File: config.mk
export PLATFORM = ihp-sg13g2
export DESIGN_NAME = matris_is_zamanlayici_flat
export DESIGN_NICKNAME = d
export VERILOG_FILES = /design/src/rtl/matris_is_zamanlayici_if.sv /design/src/rtl/matris_is_zamanlayici.sv /design/src/flat_wrapper.sv
export SDC_FILE = /design/constraint.sdc
export NUM_CORES = 1
export LEC_CHECK = 0
export ABC_AREA = 1
export BUFFER_PORTS_ARGS = -buffer_cell sg13g2_buf_2
export CAP_MARGIN = 10
export CORE_MARGIN = 20
export CORE_UTILIZATION = 45
export DETAILED_ROUTE_END_ITERATION = 7
export GPL_TIMING_DRIVEN = 1
export HOLD_SLACK_MARGIN = 0.06
export PLACE_DENSITY = 0.67
export SLEW_MARGIN = 20
export SYNTH_ARGS = -nofsm -noshare
export SYNTH_HDL_FRONTEND = slang
export SYNTH_SLANG_ARGS = --single-unit
File: constraint.sdc
create_clock -name clk_g -period 1.6 [get_ports clk_g]
set_clock_uncertainty 0.15 [all_clocks]
set_input_delay 0.32 -clock clk_g [delete_from_list [all_inputs] [get_ports clk_g]]
set_output_delay 0.32 -clock clk_g [all_outputs]
set_load 0.02 [all_outputs]
File: src/rtl/matris_is_zamanlayici_if.sv
// Host job channel and multiplier start handshake of the matrix job scheduler.
// master: host/multiplier side, slave: the scheduler itself.
interface matris_is_zamanlayici_if #(
    parameter int unsigned ADRES_BIT  = 32,
    parameter int unsigned KIMLIK_BIT = 4
);
    logic [ADRES_BIT-1:0]  is_boyut_g;
    logic [ADRES_BIT-1:0]  is_adres1_g;
    logic [ADRES_BIT-1:0]  is_adres2_g;
    logic [ADRES_BIT-1:0]  is_adres_sonuc_g;
    logic                  is_gecerli_g;
    logic                  is_hazir_c;
    logic [KIMLIK_BIT-1:0] is_kimlik_c;
    logic                  is_red_c;

    logic [ADRES_BIT-1:0]  at_boyut_c;
    logic [ADRES_BIT-1:0]  at_adres1_c;
    logic [ADRES_BIT-1:0]  at_adres2_c;
    logic [ADRES_BIT-1:0]  at_adres_sonuc_c;
    logic                  at_gecerli_c;
    logic                  at_mesgul_g;

    modport master (
        output is_boyut_g, is_adres1_g, is_adres2_g, is_adres_sonuc_g, is_gecerli_g,
        input  is_hazir_c, is_kimlik_c, is_red_c,
        input  at_boyut_c, at_adres1_c, at_adres2_c, at_adres_sonuc_c, at_gecerli_c,
        output at_mesgul_g
    );

    modport slave (
        input  is_boyut_g, is_adres1_g, is_adres2_g, is_adres_sonuc_g, is_gecerli_g,
        output is_hazir_c, is_kimlik_c, is_red_c,
        output at_boyut_c, at_adres1_c, at_adres2_c, at_adres_sonuc_c, at_gecerli_c,
        input  at_mesgul_g
    );
endinterface

File: src/rtl/matris_is_zamanlayici.sv
// Matrix multiply job queue: buffers host jobs in a FIFO and dispatches them one
// at a time to the multiplier, reporting completion IDs and start timeouts.
module matris_is_zamanlayici #(
    parameter int unsigned ADRES_BIT  = 32,
    parameter int unsigned DERINLIK   = 4,
    parameter int unsigned KIMLIK_BIT = 4,
    parameter int unsigned MAKS_BOYUT = 4,
    parameter int unsigned BASLA_SURE = 8
) (
    input  logic                      clk_g,
    input  logic                      resetn,
    matris_is_zamanlayici_if.slave    bus,
    output logic                      bitti_c,
    output logic [KIMLIK_BIT-1:0]     bitti_kimlik_c,
    output logic                      zaman_asimi_c,
    output logic [$clog2(DERINLIK):0] doluluk_c
);
    localparam int unsigned PTR_W  = $clog2(DERINLIK);
    localparam int unsigned SAY_W  = PTR_W + 1;
    localparam int unsigned SURE_W = $clog2(BASLA_SURE + 1);

    typedef struct packed {
        logic [ADRES_BIT-1:0]  boyut;
        logic [ADRES_BIT-1:0]  adres1;
        logic [ADRES_BIT-1:0]  adres2;
        logic [ADRES_BIT-1:0]  adres_sonuc;
        logic [KIMLIK_BIT-1:0] kimlik;
    } is_t;

    typedef enum logic [3:0] {
        BOSTA       = 4'b0001,
        GONDER      = 4'b0010,
        BASLA_BEKLE = 4'b0100,
        CALISMA     = 4'b1000
    } durum_t;

    is_t                   mem_q [DERINLIK];
    logic [PTR_W-1:0]      wr_q, wr_d, rd_q, rd_d;
    logic [SAY_W-1:0]      say_q, say_d;
    logic [KIMLIK_BIT-1:0] kimlik_q, kimlik_d;
    logic [SURE_W-1:0]     sure_q, sure_d;
    logic                  red_q, red_d;
    logic                  zaman_q, zaman_d;
    durum_t                durum_q, durum_d;
    is_t                   at_q, at_d;

    logic dolu_c, bos_c, hazir_c, boyut_ok_c, kabul_c, push_c, pop_c;
    is_t  bas_c, yeni_c;

    // Accept logic, FIFO bookkeeping and dispatch FSM
    always_comb begin
        dolu_c     = (say_q == SAY_W'(DERINLIK));
        bos_c      = (say_q == '0);
        hazir_c    = resetn & ~dolu_c & ~zaman_q;
        boyut_ok_c = (bus.is_boyut_g != '0) && (bus.is_boyut_g <= ADRES_BIT'(MAKS_BOYUT));
        kabul_c    = bus.is_gecerli_g & hazir_c;
        push_c     = kabul_c & boyut_ok_c;
        bas_c      = mem_q[rd_q];

        yeni_c.boyut       = bus.is_boyut_g;
        yeni_c.adres1      = bus.is_adres1_g;
        yeni_c.adres2      = bus.is_adres2_g;
        yeni_c.adres_sonuc = bus.is_adres_sonuc_g;
        yeni_c.kimlik      = kimlik_q;

        durum_d = durum_q;
        sure_d  = sure_q;
        zaman_d = zaman_q;
        at_d    = at_q;
        pop_c   = 1'b0;
        bitti_c = 1'b0;

        case (durum_q)
            BOSTA: begin
                if (!bos_c && !bus.at_mesgul_g) begin
                    durum_d = GONDER;
                    at_d    = bas_c;
                end
            end
            GONDER: begin
                durum_d = BASLA_BEKLE;
                sure_d  = '0;
            end
            BASLA_BEKLE: begin
                // Once timed out the queue stays frozen until reset
                if (!zaman_q) begin
                    if (bus.at_mesgul_g) begin
                        durum_d = CALISMA;
                    end else if (sure_q == SURE_W'(BASLA_SURE - 1)) begin
                        zaman_d = 1'b1;
                    end else begin
                        sure_d = sure_q + SURE_W'(1);
                    end
                end
            end
            CALISMA: begin
                if (!bus.at_mesgul_g && resetn) begin
                    pop_c   = 1'b1;
                    bitti_c = 1'b1;
                    durum_d = BOSTA;
                end
            end
            default: durum_d = BOSTA;
        endcase

        wr_d = push_c ? wr_q + PTR_W'(1) : wr_q;
        rd_d = pop_c  ? rd_q + PTR_W'(1) : rd_q;
        case ({push_c, pop_c})
            2'b10:   say_d = say_q + SAY_W'(1);
            2'b01:   say_d = say_q - SAY_W'(1);
            default: say_d = say_q;
        endcase
        kimlik_d = push_c ? kimlik_q + KIMLIK_BIT'(1) : kimlik_q;
        red_d    = kabul_c & ~boyut_ok_c;
    end

    always_ff @(posedge clk_g) begin
        if (!resetn) begin
            wr_q     <= '0;
            rd_q     <= '0;
            say_q    <= '0;
            kimlik_q <= '0;
            sure_q   <= '0;
            red_q    <= 1'b0;
            zaman_q  <= 1'b0;
            durum_q  <= BOSTA;
            at_q     <= '0;
        end else begin
            wr_q     <= wr_d;
            rd_q     <= rd_d;
            say_q    <= say_d;
            kimlik_q <= kimlik_d;
            sure_q   <= sure_d;
            red_q    <= red_d;
            zaman_q  <= zaman_d;
            durum_q  <= durum_d;
            at_q     <= at_d;
        end
    end

    // Job storage; contents need no reset since the pointers gate every read
    always_ff @(posedge clk_g) begin
        if (push_c) begin
            mem_q[wr_q] <= yeni_c;
        end
    end

    assign bus.is_hazir_c       = hazir_c;
    assign bus.is_kimlik_c      = kimlik_q;
    assign bus.is_red_c         = red_q;
    assign bus.at_boyut_c       = at_q.boyut;
    assign bus.at_adres1_c      = at_q.adres1;
    assign bus.at_adres2_c      = at_q.adres2;
    assign bus.at_adres_sonuc_c = at_q.adres_sonuc;
    assign bus.at_gecerli_c     = (durum_q == GONDER);
    assign bitti_kimlik_c       = bitti_c ? bas_c.kimlik : '0;
    assign zaman_asimi_c        = zaman_q;
    assign doluluk_c            = say_q;
endmodule

File: src/flat_wrapper.sv
// flat-port wrapper written by rule: the top's interface ports become plain ports
module matris_is_zamanlayici_flat 
#(
    parameter int unsigned ADRES_BIT  = 32,
    parameter int unsigned DERINLIK   = 4,
    parameter int unsigned KIMLIK_BIT = 4,
    parameter int unsigned MAKS_BOYUT = 4,
    parameter int unsigned BASLA_SURE = 8
)
  (clk_g, resetn, bitti_c, bitti_kimlik_c, zaman_asimi_c, doluluk_c, bus_is_boyut_g, bus_is_adres1_g, bus_is_adres2_g, bus_is_adres_sonuc_g, bus_is_gecerli_g, bus_is_hazir_c, bus_is_kimlik_c, bus_is_red_c, bus_at_boyut_c, bus_at_adres1_c, bus_at_adres2_c, bus_at_adres_sonuc_c, bus_at_gecerli_c, bus_at_mesgul_g);
  matris_is_zamanlayici_if #(.ADRES_BIT(ADRES_BIT), .KIMLIK_BIT(KIMLIK_BIT)) bus_i ();
  input  logic clk_g;
  input  logic resetn;
  output logic bitti_c;
  output logic [KIMLIK_BIT-1:0] bitti_kimlik_c;
  output logic zaman_asimi_c;
  output logic [$clog2(DERINLIK):0] doluluk_c;
  input wire logic [$bits(bus_i.is_boyut_g)-1:0] bus_is_boyut_g;
  input wire logic [$bits(bus_i.is_adres1_g)-1:0] bus_is_adres1_g;
  input wire logic [$bits(bus_i.is_adres2_g)-1:0] bus_is_adres2_g;
  input wire logic [$bits(bus_i.is_adres_sonuc_g)-1:0] bus_is_adres_sonuc_g;
  input wire logic [$bits(bus_i.is_gecerli_g)-1:0] bus_is_gecerli_g;
  output wire logic [$bits(bus_i.is_hazir_c)-1:0] bus_is_hazir_c;
  output wire logic [$bits(bus_i.is_kimlik_c)-1:0] bus_is_kimlik_c;
  output wire logic [$bits(bus_i.is_red_c)-1:0] bus_is_red_c;
  output wire logic [$bits(bus_i.at_boyut_c)-1:0] bus_at_boyut_c;
  output wire logic [$bits(bus_i.at_adres1_c)-1:0] bus_at_adres1_c;
  output wire logic [$bits(bus_i.at_adres2_c)-1:0] bus_at_adres2_c;
  output wire logic [$bits(bus_i.at_adres_sonuc_c)-1:0] bus_at_adres_sonuc_c;
  output wire logic [$bits(bus_i.at_gecerli_c)-1:0] bus_at_gecerli_c;
  input wire logic [$bits(bus_i.at_mesgul_g)-1:0] bus_at_mesgul_g;
  assign bus_i.is_boyut_g = bus_is_boyut_g;
  assign bus_i.is_adres1_g = bus_is_adres1_g;
  assign bus_i.is_adres2_g = bus_is_adres2_g;
  assign bus_i.is_adres_sonuc_g = bus_is_adres_sonuc_g;
  assign bus_i.is_gecerli_g = bus_is_gecerli_g;
  assign bus_is_hazir_c = bus_i.is_hazir_c;
  assign bus_is_kimlik_c = bus_i.is_kimlik_c;
  assign bus_is_red_c = bus_i.is_red_c;
  assign bus_at_boyut_c = bus_i.at_boyut_c;
  assign bus_at_adres1_c = bus_i.at_adres1_c;
  assign bus_at_adres2_c = bus_i.at_adres2_c;
  assign bus_at_adres_sonuc_c = bus_i.at_adres_sonuc_c;
  assign bus_at_gecerli_c = bus_i.at_gecerli_c;
  assign bus_i.at_mesgul_g = bus_at_mesgul_g;
  matris_is_zamanlayici #(.ADRES_BIT(ADRES_BIT), .DERINLIK(DERINLIK), .KIMLIK_BIT(KIMLIK_BIT), .MAKS_BOYUT(MAKS_BOYUT), .BASLA_SURE(BASLA_SURE)) u_core (.clk_g(clk_g), .resetn(resetn), .bus(bus_i), .bitti_c(bitti_c), .bitti_kimlik_c(bitti_kimlik_c), .zaman_asimi_c(zaman_asimi_c), .doluluk_c(doluluk_c));
endmodule
==> flow_summary.yaml, run 1 <==
worst_setup_path:
  start_kind: "flop"
  path_max_fanout: 6
  critical-path-slowest-cell: "dfrbpq_2"
  critical_path_class: "flop to output pin"
  critPathCaptureType: "output pin"
  max_stage_delay_ns: 0.18
  arrival_ns: 1.26
  required_ns: 1.13
  crit_chain: "nor2_2 -> nand3_1 -> inv_1 -> nand3_1 -> buf_8 -> buf_1 -> buf_8 -> inv_8 -> buf_16"
final_layout:
  final_cell_mix: "o21ai_1, tiehi, dfrbpq_1"
  areaGrowthSynthToFinish_pct: 32.40
  fin_area_um2: 75890
  n_antenna_cell: 0
  nets: 5026
  final_common_cell: "o21ai_1"
  final_cells: 4904
  drive_gt1_share_pct: 16.72
  fillers: 6398
  finish.utilization_pct: 60.53
sta:
  setup_viol: 239
  hold_viol_final: 0
  tightest_slew_ns: 0.2581
  fin_ws_ns: -0.1292
  fmax_ghz: 0.5783
  fin_crit_sh_pct: 108.1
  drv_fanout: 1
  rsz0062_at_grt: "true"
  period_needed_ns: 1.729
  relSlewSlack_pct: 89.71
  holdWs_ns: 0.1200
  drv_slew: 0
die:
  die_height_um: 396.9
  die-area_um2: 157500
  fp-row-count: 93
  fp.dieW_um: 396.9
  start_util_pct: 45.72
  taps: 0
  core_area_um2: 125400
  io_pins: 276
cts:
  cts_inserted_buffers: 102
  clk_pin_slew_ns: 0.03
  cts_tree: "done"
  cts_buffer_depth: 3
  clk_latency_ns: 0.35
  htree_levels: 4
  root_buffer: "buf_16"
  cts_sinks: 679
yosys:
  avgSynthCellArea_um2: 16.74
  synth.area.mux_share_pct: 0
  synth_flop_cell: "dfrbpq_1"
  ys_seq_elements: 679
  synth-xor-area-share_pct: 0.07597
  syn_inst: 3425
  synth_top_cell_by_area: "dfrbpq_1"
  synth-seq-area-share_pct: 58.03
  synthSimpleGateAreaFrac_pct: 10.54
  synth_compound_area_share_pct: 19.34
  synth_area_um2: 57320
  synth_comb_area_leader: "compound AO/OA/AOI/OAI gates"
  yosys-top-cells-area: "dfrbpq_1, o21ai_1, a21oi_1"
  ys_warn_count: 1
  netlist.area_leader.share_pct: 58.03
  synth_cell_type_count: 28
global_routing:
  grt_pass1_vias: 26110
  antenna_found_initial: 0
  overflow: 0
  grt_usage_pct: 9.065
  grt_pass1_wl_um: 172600
  grt_max_degree: 17
placement:
  place_area_um2: 67170
  hpwl_um: 84240
  gp_congestion: 0.5605
  port_buffers: 275
  placedCellCount: 4644
routing:
  antenna_left: 0
  drt_pre_antenna_iters: 5
  routed-wl-metal3_um: 51580
  dr.first_iter.drc_count: 927
  via_per_inst: 5.100
  wl_metal4_um: 1275
  wl_per_cell_um: 22.68
  num_vias: 25010
  drcViolationCount: 0
  finalWirelength_um: 111200
  top_layer_used: "Metal4"
  wl_metal2_um: 58390
power:
  p_sw_w: 0.008447
  internal_power_w: 0.03665
  p_leak_nw: 3675
  power_per_cell_area_nw_per_um2: 594.3
  pwr-share-clk_pct: 34.1
  power_w: 0.04510
  p_seq_share_pct: 53.0
  pwr-share-comb_pct: 12.9
  switching_share_pct: 18.73
  peakVddDrop_mv: 10.54
hold_path:
  hp-class: "flop to flop"
job:
  maxCapViolations: 0
outcome:
  violations: "fanout limit, setup timing"
  outcome: "finished, violations left"
## flip-flops by register name, indices dropped and copies added, names as in the netlist, named ones only
name / count
u_core.bus.at_adres1_c: 32
u_core.bus.at_adres2_c: 32
u_core.bus.at_adres_sonuc_c: 32
u_core.bus.at_boyut_c: 32
u_core.bus.is_kimlik_c: 4
u_core.bus.is_red_c: 1
u_core.doluluk_c: 3
u_core.durum_q: 4
u_core.mem_q: 528
u_core.rd_q: 2
u_core.sure_q: 4
u_core.wr_q: 2
u_core.zaman_asimi_c: 1
## cell families after synthesis
| kind of cell | count (synthesis) |
|---|---|
| DFF | 679 |
| buffers and inverters | 744 |
| AOI/OAI and AO/OA | 1217 |
| other | 1 |
| and+or+nand+nor | 781 |
| xor gates and xnor gates | 3 |
## worst max-delay path, delay by kind of cell (launching register included)
family | cells | cell delay (ns)
flops | 1 | 0.18
simple gates | 3 | 0.30
buf+inv | 6 | 0.43
## power groups by stage
stage	clock network, W	logic, W	registers, W
after floorplan	0	0.00228	0.0246
after global placement	0	0.00470	0.0241
after detailed placement	0	0.00477	0.0241
after CTS	0.0156	0.00511	0.0239
after global routing	0.0162	0.00635	0.0240
final	0.0154	0.00580	0.0239
## synth_stat cells, types with 3 or more instances
library cell / instances
o21ai_1: 835
dfrbpq_1: 679
inv_1: 487
a21oi_1: 374
nand2_1: 329
nor2_1: 294
nor2b_1: 93
buf_1: 89
buf_8: 72
buf_2: 47
buf_16: 25
buf_4: 20
nand3_1: 15
nor3_1: 14
a21oi_2: 8
nor2_2: 8
nand2_2: 7
nor3_2: 5
nor4_1: 5
nand2b_1: 4
nand4_1: 3
xnor2_1: 3
## path summary, 6_finish.rpt
path / from / to / slack (ns) / depth (start not counted)
hold reg to reg: u_core.mem_q[0][122]$_DFFE_PP_ / u_core.mem_q[0][122]$_DFFE_PP_ / 0.12 / 1
hold / removal: u_core.mem_q[0][122]$_DFFE_PP_ / u_core.mem_q[0][122]$_DFFE_PP_ / 0.12 / 1
setup reg to reg: u_core.doluluk_c[0]$_SDFFE_PN0P_ / u_core.mem_q[3][32]$_DFFE_PP_ / -0.10 / 12
setup / recovery: u_core.durum_q[0]$_SDFFE_PN1P_ / bitti_c / -0.13 / 9
## metal layers
metal,vias to the layer above,global-route usage (%)
Metal1,13910,-
Metal2,10850,21.27
Metal4,0,0.007961
Metal3,245,15.49
Metal5,-,0
## repair_timing
item                                   CTS  global route
endpoints found under the hold margin  385             0
pin swaps                               17            12
setup buffers                           35            18
setup endpoints to repair              486           654
resized for setup                      103            57
hold buffers                            97             0
## final cells by class
cell class,count,area (um^2),share of cell area (%)
Tie cell,679,4928,6.493
Multi-Input combinational cell,2001,17470,23.02
Sequential cell,679,33270,43.84
Timing Repair Buffer,940,12370,16.30
Clock buffer,113,5126,6.754
Inverter,491,2725,3.591
Clock inverter,1,5.443,0.007172
## stage by stage
| stage | setup TNS [ns] | worst slack, ns |
|---|---|---|
| floorplan | -5.297 | -0.03024 |
| global placement | -238.95 | -0.5471 |
| detailed placement | -255.22 | -0.5781 |
| CTS | -20.68 | -0.1617 |
| global route | -56.24 | -0.2896 |
| finish | -7.488 | -0.1292 |
No activity file was read; power rests on OpenSTA's default activity.
==> run 2, diff against run 1 <==
CORE_UTILIZATION = 53   (was 45)
PLACE_DENSITY = 0.78   (was 0.67)
==> run 2 against run 1 <==
The run still ends with fanout limit, setup timing unresolved. Sequential power barely moved. Final area rose by 2.5%. Sequential share of layout area fell by 1.1 points. Non-clock buffer count fell by 13. Clock-buffer cell count did not move. Critical path type is now primary input to flop. Highest routed layer is now Metal5.
==> flow_summary.yaml, run 2 (synthesis results as in run 1) <==
final_layout:
  final_common_cell: "o21ai_1"
  final_cell_mix: "o21ai_1, tiehi, dfrbpq_1"
  nets: 5013
  n_antenna_cell: 0
  largest_reg_flops: 528
  areaGrowthSynthToFinish_pct: 35.69
  drive_gt1_share_pct: 18.75
  finish.utilization_pct: 72.88
  fin_area_um2: 77780
  final_cells: 4891
  fillers: 4368
  regMostFlops: "u_core.mem_q"
worst_setup_path:
  required_ns: 1.65
  r2r_slack_ns: 0.01
  critical_path_class: "primary input to flop"
  arrival_ns: 1.72
  crit-reg2reg-launch: "u_core.doluluk_c[1]$_SDFFE_PN0P_"
  r2r_end: "u_core.mem_q[2][14]$_DFFE_PP_"
  start_kind: "primary input"
  critPathCaptureType: "flop"
  path_max_fanout: 6
  reg2reg_depth: 12
placement:
  hpwl_um: 83120
  place_area_um2: 66850
  placedCellCount: 4630
  gp_congestion: 0.5533
  port_buffers: 275
power:
  power_per_cell_area_nw_per_um2: 578.2
  p_sw_w: 0.008479
  p_leak_nw: 2539
  pwr-share-clk_pct: 34.1
  pwr-share-comb_pct: 12.7
  power_w: 0.04497
  p_seq_share_pct: 53.2
  internal_power_w: 0.03649
  switching_share_pct: 18.85
  peakVddDrop_mv: 8.584
routing:
  wl_per_cell_um: 24.16
  via_per_inst: 5.385
  dr.first_iter.drc_count: 1443
  drcViolationCount: 0
  drt_pre_antenna_iters: 5
  num_vias: 26340
  finalWirelength_um: 118200
  antenna_left: 0
die:
  fp-row-count: 86
  taps: 0
  io_pins: 276
  core_area_um2: 106700
  die-area_um2: 136100
  die_height_um: 368.9
  start_util_pct: 53.71
  fp.dieW_um: 368.9
global_routing:
  grt_usage_pct: 10.63
  grt_max_degree: 17
  grt_util_metal2_pct: 26.72
  grtUsagemetal3_pct: 16.58
  antenna_found_initial: 0
  grt_pass1_wl_um: 176000
  grt.metal4_usage_pct: 0.2434
  overflow: 0
  top_usage_layer: "Metal2"
  grt_pass1_vias: 26500
hold_path:
  min_to: "u_core.mem_q[0][127]$_DFFE_PP_"
  holdPathStages: 1
  hp-class: "flop to flop"
  min_from: "u_core.mem_q[0][127]$_DFFE_PP_"
sta:
  fmax_ghz: 0.5966
  relSlewSlack_pct: 90.07
  fin_ws_ns: -0.07622
  fin_crit_sh_pct: 104.8
  rsz0062_at_grt: "true"
  tightest_slew_ns: 0.2491
  drv_fanout: 1
  period_needed_ns: 1.676
  setup_viol: 165
  holdWs_ns: 0.1199
  drv_slew: 0
  hold_viol_final: 0
cts:
  cts_sinks: 679
  cts_tree: "done"
  cts_inserted_buffers: 102
  htree_levels: 4
  clk_pin_slew_ns: 0.02
  clk_latency_ns: 0.35
  root_buffer: "buf_16"
  cts_buffer_depth: 3
outcome:
  violations: "fanout limit, setup timing"
  outcome: "finished, violations left"
job:
  maxCapViolations: 0
==> run 2: worst max-delay path by stage <==
stage | start | endpoint | slack [ns]
2_1_floorplan | resetn | u_core.mem_q[2][100]$_DFFE_PP_ | -0.03
6_report | bus_is_boyut_g[13] | u_core.mem_q[1][41]$_DFFE_PP_ | -0.08
3_5_place_dp | bus_is_boyut_g[0] | u_core.mem_q[3][2]$_DFFE_PP_ | -0.57
5_1_grt | flop | bitti_kimlik_c[0] | -0.22
3_3_place_gp | bus_is_boyut_g[0] | u_core.mem_q[0][72]$_DFFE_PP_ | -0.41
4_1_cts | u_core.durum_q[1]$_SDFFE_PN0P_ | bitti_kimlik_c[0] | -0.12
==> run 2: through the flow <==
step,TNS [ns],setup WS (ns)
5_1_grt,-12.35,-0.2154
3_5_place_dp,-198.60,-0.5707
2_1_floorplan,-5.297,-0.03024
6_report,-3.385,-0.07622
3_3_place_gp,-173.76,-0.4092
4_1_cts,-0.5434,-0.1182
==> run 2: power groups by stage <==
stage | Combinational (W) | Clock (W) | Sequential, W
floorplan | 0.00228 | 0 | 0.0246
CTS | 0.00495 | 0.0154 | 0.0239
global route | 0.00623 | 0.0160 | 0.0240
global placement | 0.00467 | 0 | 0.0240
detailed placement | 0.00475 | 0 | 0.0241
finish | 0.00572 | 0.0153 | 0.0239
==> run 2: layout make-up <==
| cell class | count | area [um^2] | share of cell area, % |
|---|---|---|---|
| clock buffer | 113 | 5126 | 6.590 |
| clock inverter | 1 | 5.443 | 0.006998 |
| inverter | 491 | 2709 | 3.483 |
| multi-input combinational | 2001 | 17870 | 22.97 |
| sequential | 679 | 33270 | 42.78 |
| tie | 679 | 4928 | 6.336 |
| timing repair buffer | 927 | 13870 | 17.83 |
==> run 2: layer usage <==
metal | vias to the layer above | routed length (um)
Metal1 | 13900 | -
Metal2 | 11790 | 65390
Metal3 | 643 | 48790
Metal4 | 7 | 3947
Metal5 | - | 24
==> run 2: repair_timing <==
item,CTS,global route
setup buffers,28,38
gates resized for setup,57,362
setup endpoints to repair,227,591
hold buffers,96,0
hold endpoints to repair,384,0
pin swaps,10,40
==> run 2: critical path, stage by stage <==
cell and delay [ns]:
buf_2 0.07, nor2_2 0.09, buf_1 0.09, nand4_1 0.14
nor4_2 0.20, buf_2 0.12, nand2_2 0.08, nor2_2 0.09
nand2_2 0.11, buf_8 0.14, buf_16 0.09, buf_16 0.07
o21ai_1 0.12
==> run 3, diff against run 2 <==
CORE_MARGIN = 18   (was 20)
CORE_UTILIZATION = 60   (was 53)
PLACE_DENSITY = 0.83   (was 0.78)
clock period = 2 ns   (was 1.6 ns; I/O delays follow)
==> run 3 against run 2 <==
Setup slack improved by 0.15 ns. Sequential cell count unchanged. Critical path depth increased by 2. First-iteration DRC count increased by 17%. Via count decreased by 0.98%. Wire length decreased by 2.8%. Power decreased by 22%. Largest power group unchanged. Combinational power decreased by 38%. Clock power decreased by 20%. The flow finishes with violations (fanout limit).
==> flow_summary.yaml, run 3 (synthesis results as in run 1) <==
power:
  power_w: 0.03500
  peakVddDrop_mv: 16.74
  power_per_cell_area_nw_per_um2: 484.8
  p_leak_nw: 1985
routing:
  drt_pre_antenna_iters: 5
  dr.first_iter.drc_count: 1682
  finalWirelength_um: 114900
  wl_metal4_um: 5675
  drcViolationCount: 0
  via_per_inst: 5.466
  antenna_left: 0
  wl_per_cell_um: 24.07
  routed-wl-metal3_um: 46390
  num_vias: 26080
  wl_metal2_um: 62760
die:
  core_area_um2: 94500
  start_util_pct: 60.66
  io_pins: 276
  taps: 0
  fp.dieW_um: 345.1
  fp-row-count: 81
  die-area_um2: 119100
  die_height_um: 345.1
placement:
  place_area_um2: 65810
  port_buffers: 275
  placedCellCount: 4583
  gp_congestion: 0.4980
  hpwl_um: 84210
sta:
  hold_viol_final: 0
  drv_fanout: 1
  holdWs_ns: 0.1001
  tightest_slew_ns: 0.4344
  fin_crit_sh_pct: 96.28
  rsz0062_at_grt: "false"
  period_needed_ns: 1.926
  fmax_ghz: 0.5193
  relSlewSlack_pct: 82.67
  drv_slew: 0
  setup_viol: 0
final_layout:
  regArea_um2: 33260
  fillers: 3733
  final_common_cell: "o21ai_1"
  fin_area_um2: 72190
  final_cells: 4771
  multi_input_area_um2: 17200
  drive_gt1_share_pct: 12.93
  areaGrowthSynthToFinish_pct: 25.93
  regMostFlops: "u_core.mem_q"
  finish.utilization_pct: 76.39
  final_cell_mix: "o21ai_1, dfrbpq_1, tiehi"
  n_antenna_cell: 0
  nets: 4893
  largest_reg_flops: 528
cts:
  cts_sinks: 679
  cts_inserted_buffers: 102
  cts_buffer_depth: 3
  root_buffer: "buf_16"
  htree_levels: 4
  post-cts-setup-buffer-count: 0
  clk_latency_ns: 0.35
  clk_pin_slew_ns: 0.02
  cts_tree: "done"
global_routing:
  grt_pass1_wl_um: 176900
  grt_usage_pct: 12.39
  grt_pass1_vias: 26110
  grt_util_metal2_pct: 32.04
  grt_max_degree: 17
  antenna_found_initial: 0
  overflow: 0
  top_usage_layer: "Metal2"
  grt.metal4_usage_pct: 0.6445
  grtUsagemetal3_pct: 18.29
worst_setup_path:
  arrival_ns: 1.98
  required_ns: 2.05
  critical_path_class: "primary input to flop"
  critPathCaptureType: "flop"
  reg2reg_depth: 8
  path_max_fanout: 8
  critPathLaunch: "bus_is_boyut_g[13]"
  start_kind: "primary input"
hold_path:
  holdPathStages: 3
  hp-class: "primary input to flop"
  min_from: "bus_is_adres_sonuc_g[29]"
outcome:
  violations: "fanout limit"
  outcome: "finished, violations left"
job:
  maxCapViolations: 0
run 3: cell types whose count changed in the layout (fill, tap and decap cells not counted), sizes merged:
cell	change
buf	-98
dlygate4sd3	-22
run 3: stage by stage:
stage	setup TNS, ns	worst slack, ns
after floorplan	0	0.2652
after global placement	-5.582	-0.09831
after detailed placement	-25.96	-0.2366
after CTS	0	0.008489
after global routing	0	0.004575
final	0	0.07441
run 3: power breakdown:
part           switching (W)  total, W  internal [W]
registers           0.000278    0.0192        0.0189
clock network        0.00408    0.0123       0.00819
logic                0.00227   0.00356       0.00128
total                0.00664    0.0350        0.0284
run 3: layer usage:
metal	vias up	share of wire, %
Metal2	11670	55
Metal5	-	0.030
Metal4	9	4.9
Metal3	783	40
Metal1	13620	-
run 3: repair_timing:
item                                    4_1_cts  5_1_grt
hold endpoints to repair                    110        3
endpoints found under the setup margin        1        5
gates resized for setup                       1        6
hold buffers                                 71        3
run 3: layout make-up:
class                           count  share of cell area, %
Inverter                          491                  3.725
Sequential cell                   679                  46.08
Clock buffer                      113                  7.101
Multi-Input combinational cell   2001                  23.82
Clock inverter                      1               0.007541
Tie cell                          679                  6.827
Timing Repair Buffer              807                  12.44
run 3: worst paths after layout:
| check | to | slack, ns |
|---|---|---|
| max | u_core.mem_q[0][84]$_DFFE_PP_ | 0.07 |
| min | u_core.mem_q[2][33]$_DFFE_PP_ | 0.10 |
| max reg2reg | u_core.bus.at_adres2_c[3]$_SDFFE_PN0P_ | 0.16 |
| min reg2reg | u_core.mem_q[0][127]$_DFFE_PP_ | 0.12 |
run 3: critical path, stage by stage:
cell and delay (ns):
buf_2 0.07, nor2_1 0.11, nand2_1 0.08, nor2b_1 0.10, buf_2 0.12, nand3_1 0.11, nor3_2 0.15, inv_4 0.06
nor3_2 0.14, buf_4 0.18, buf_8 0.10, buf_8 0.07, buf_1 0.15, nand2_1 0.08, o21ai_1 0.05
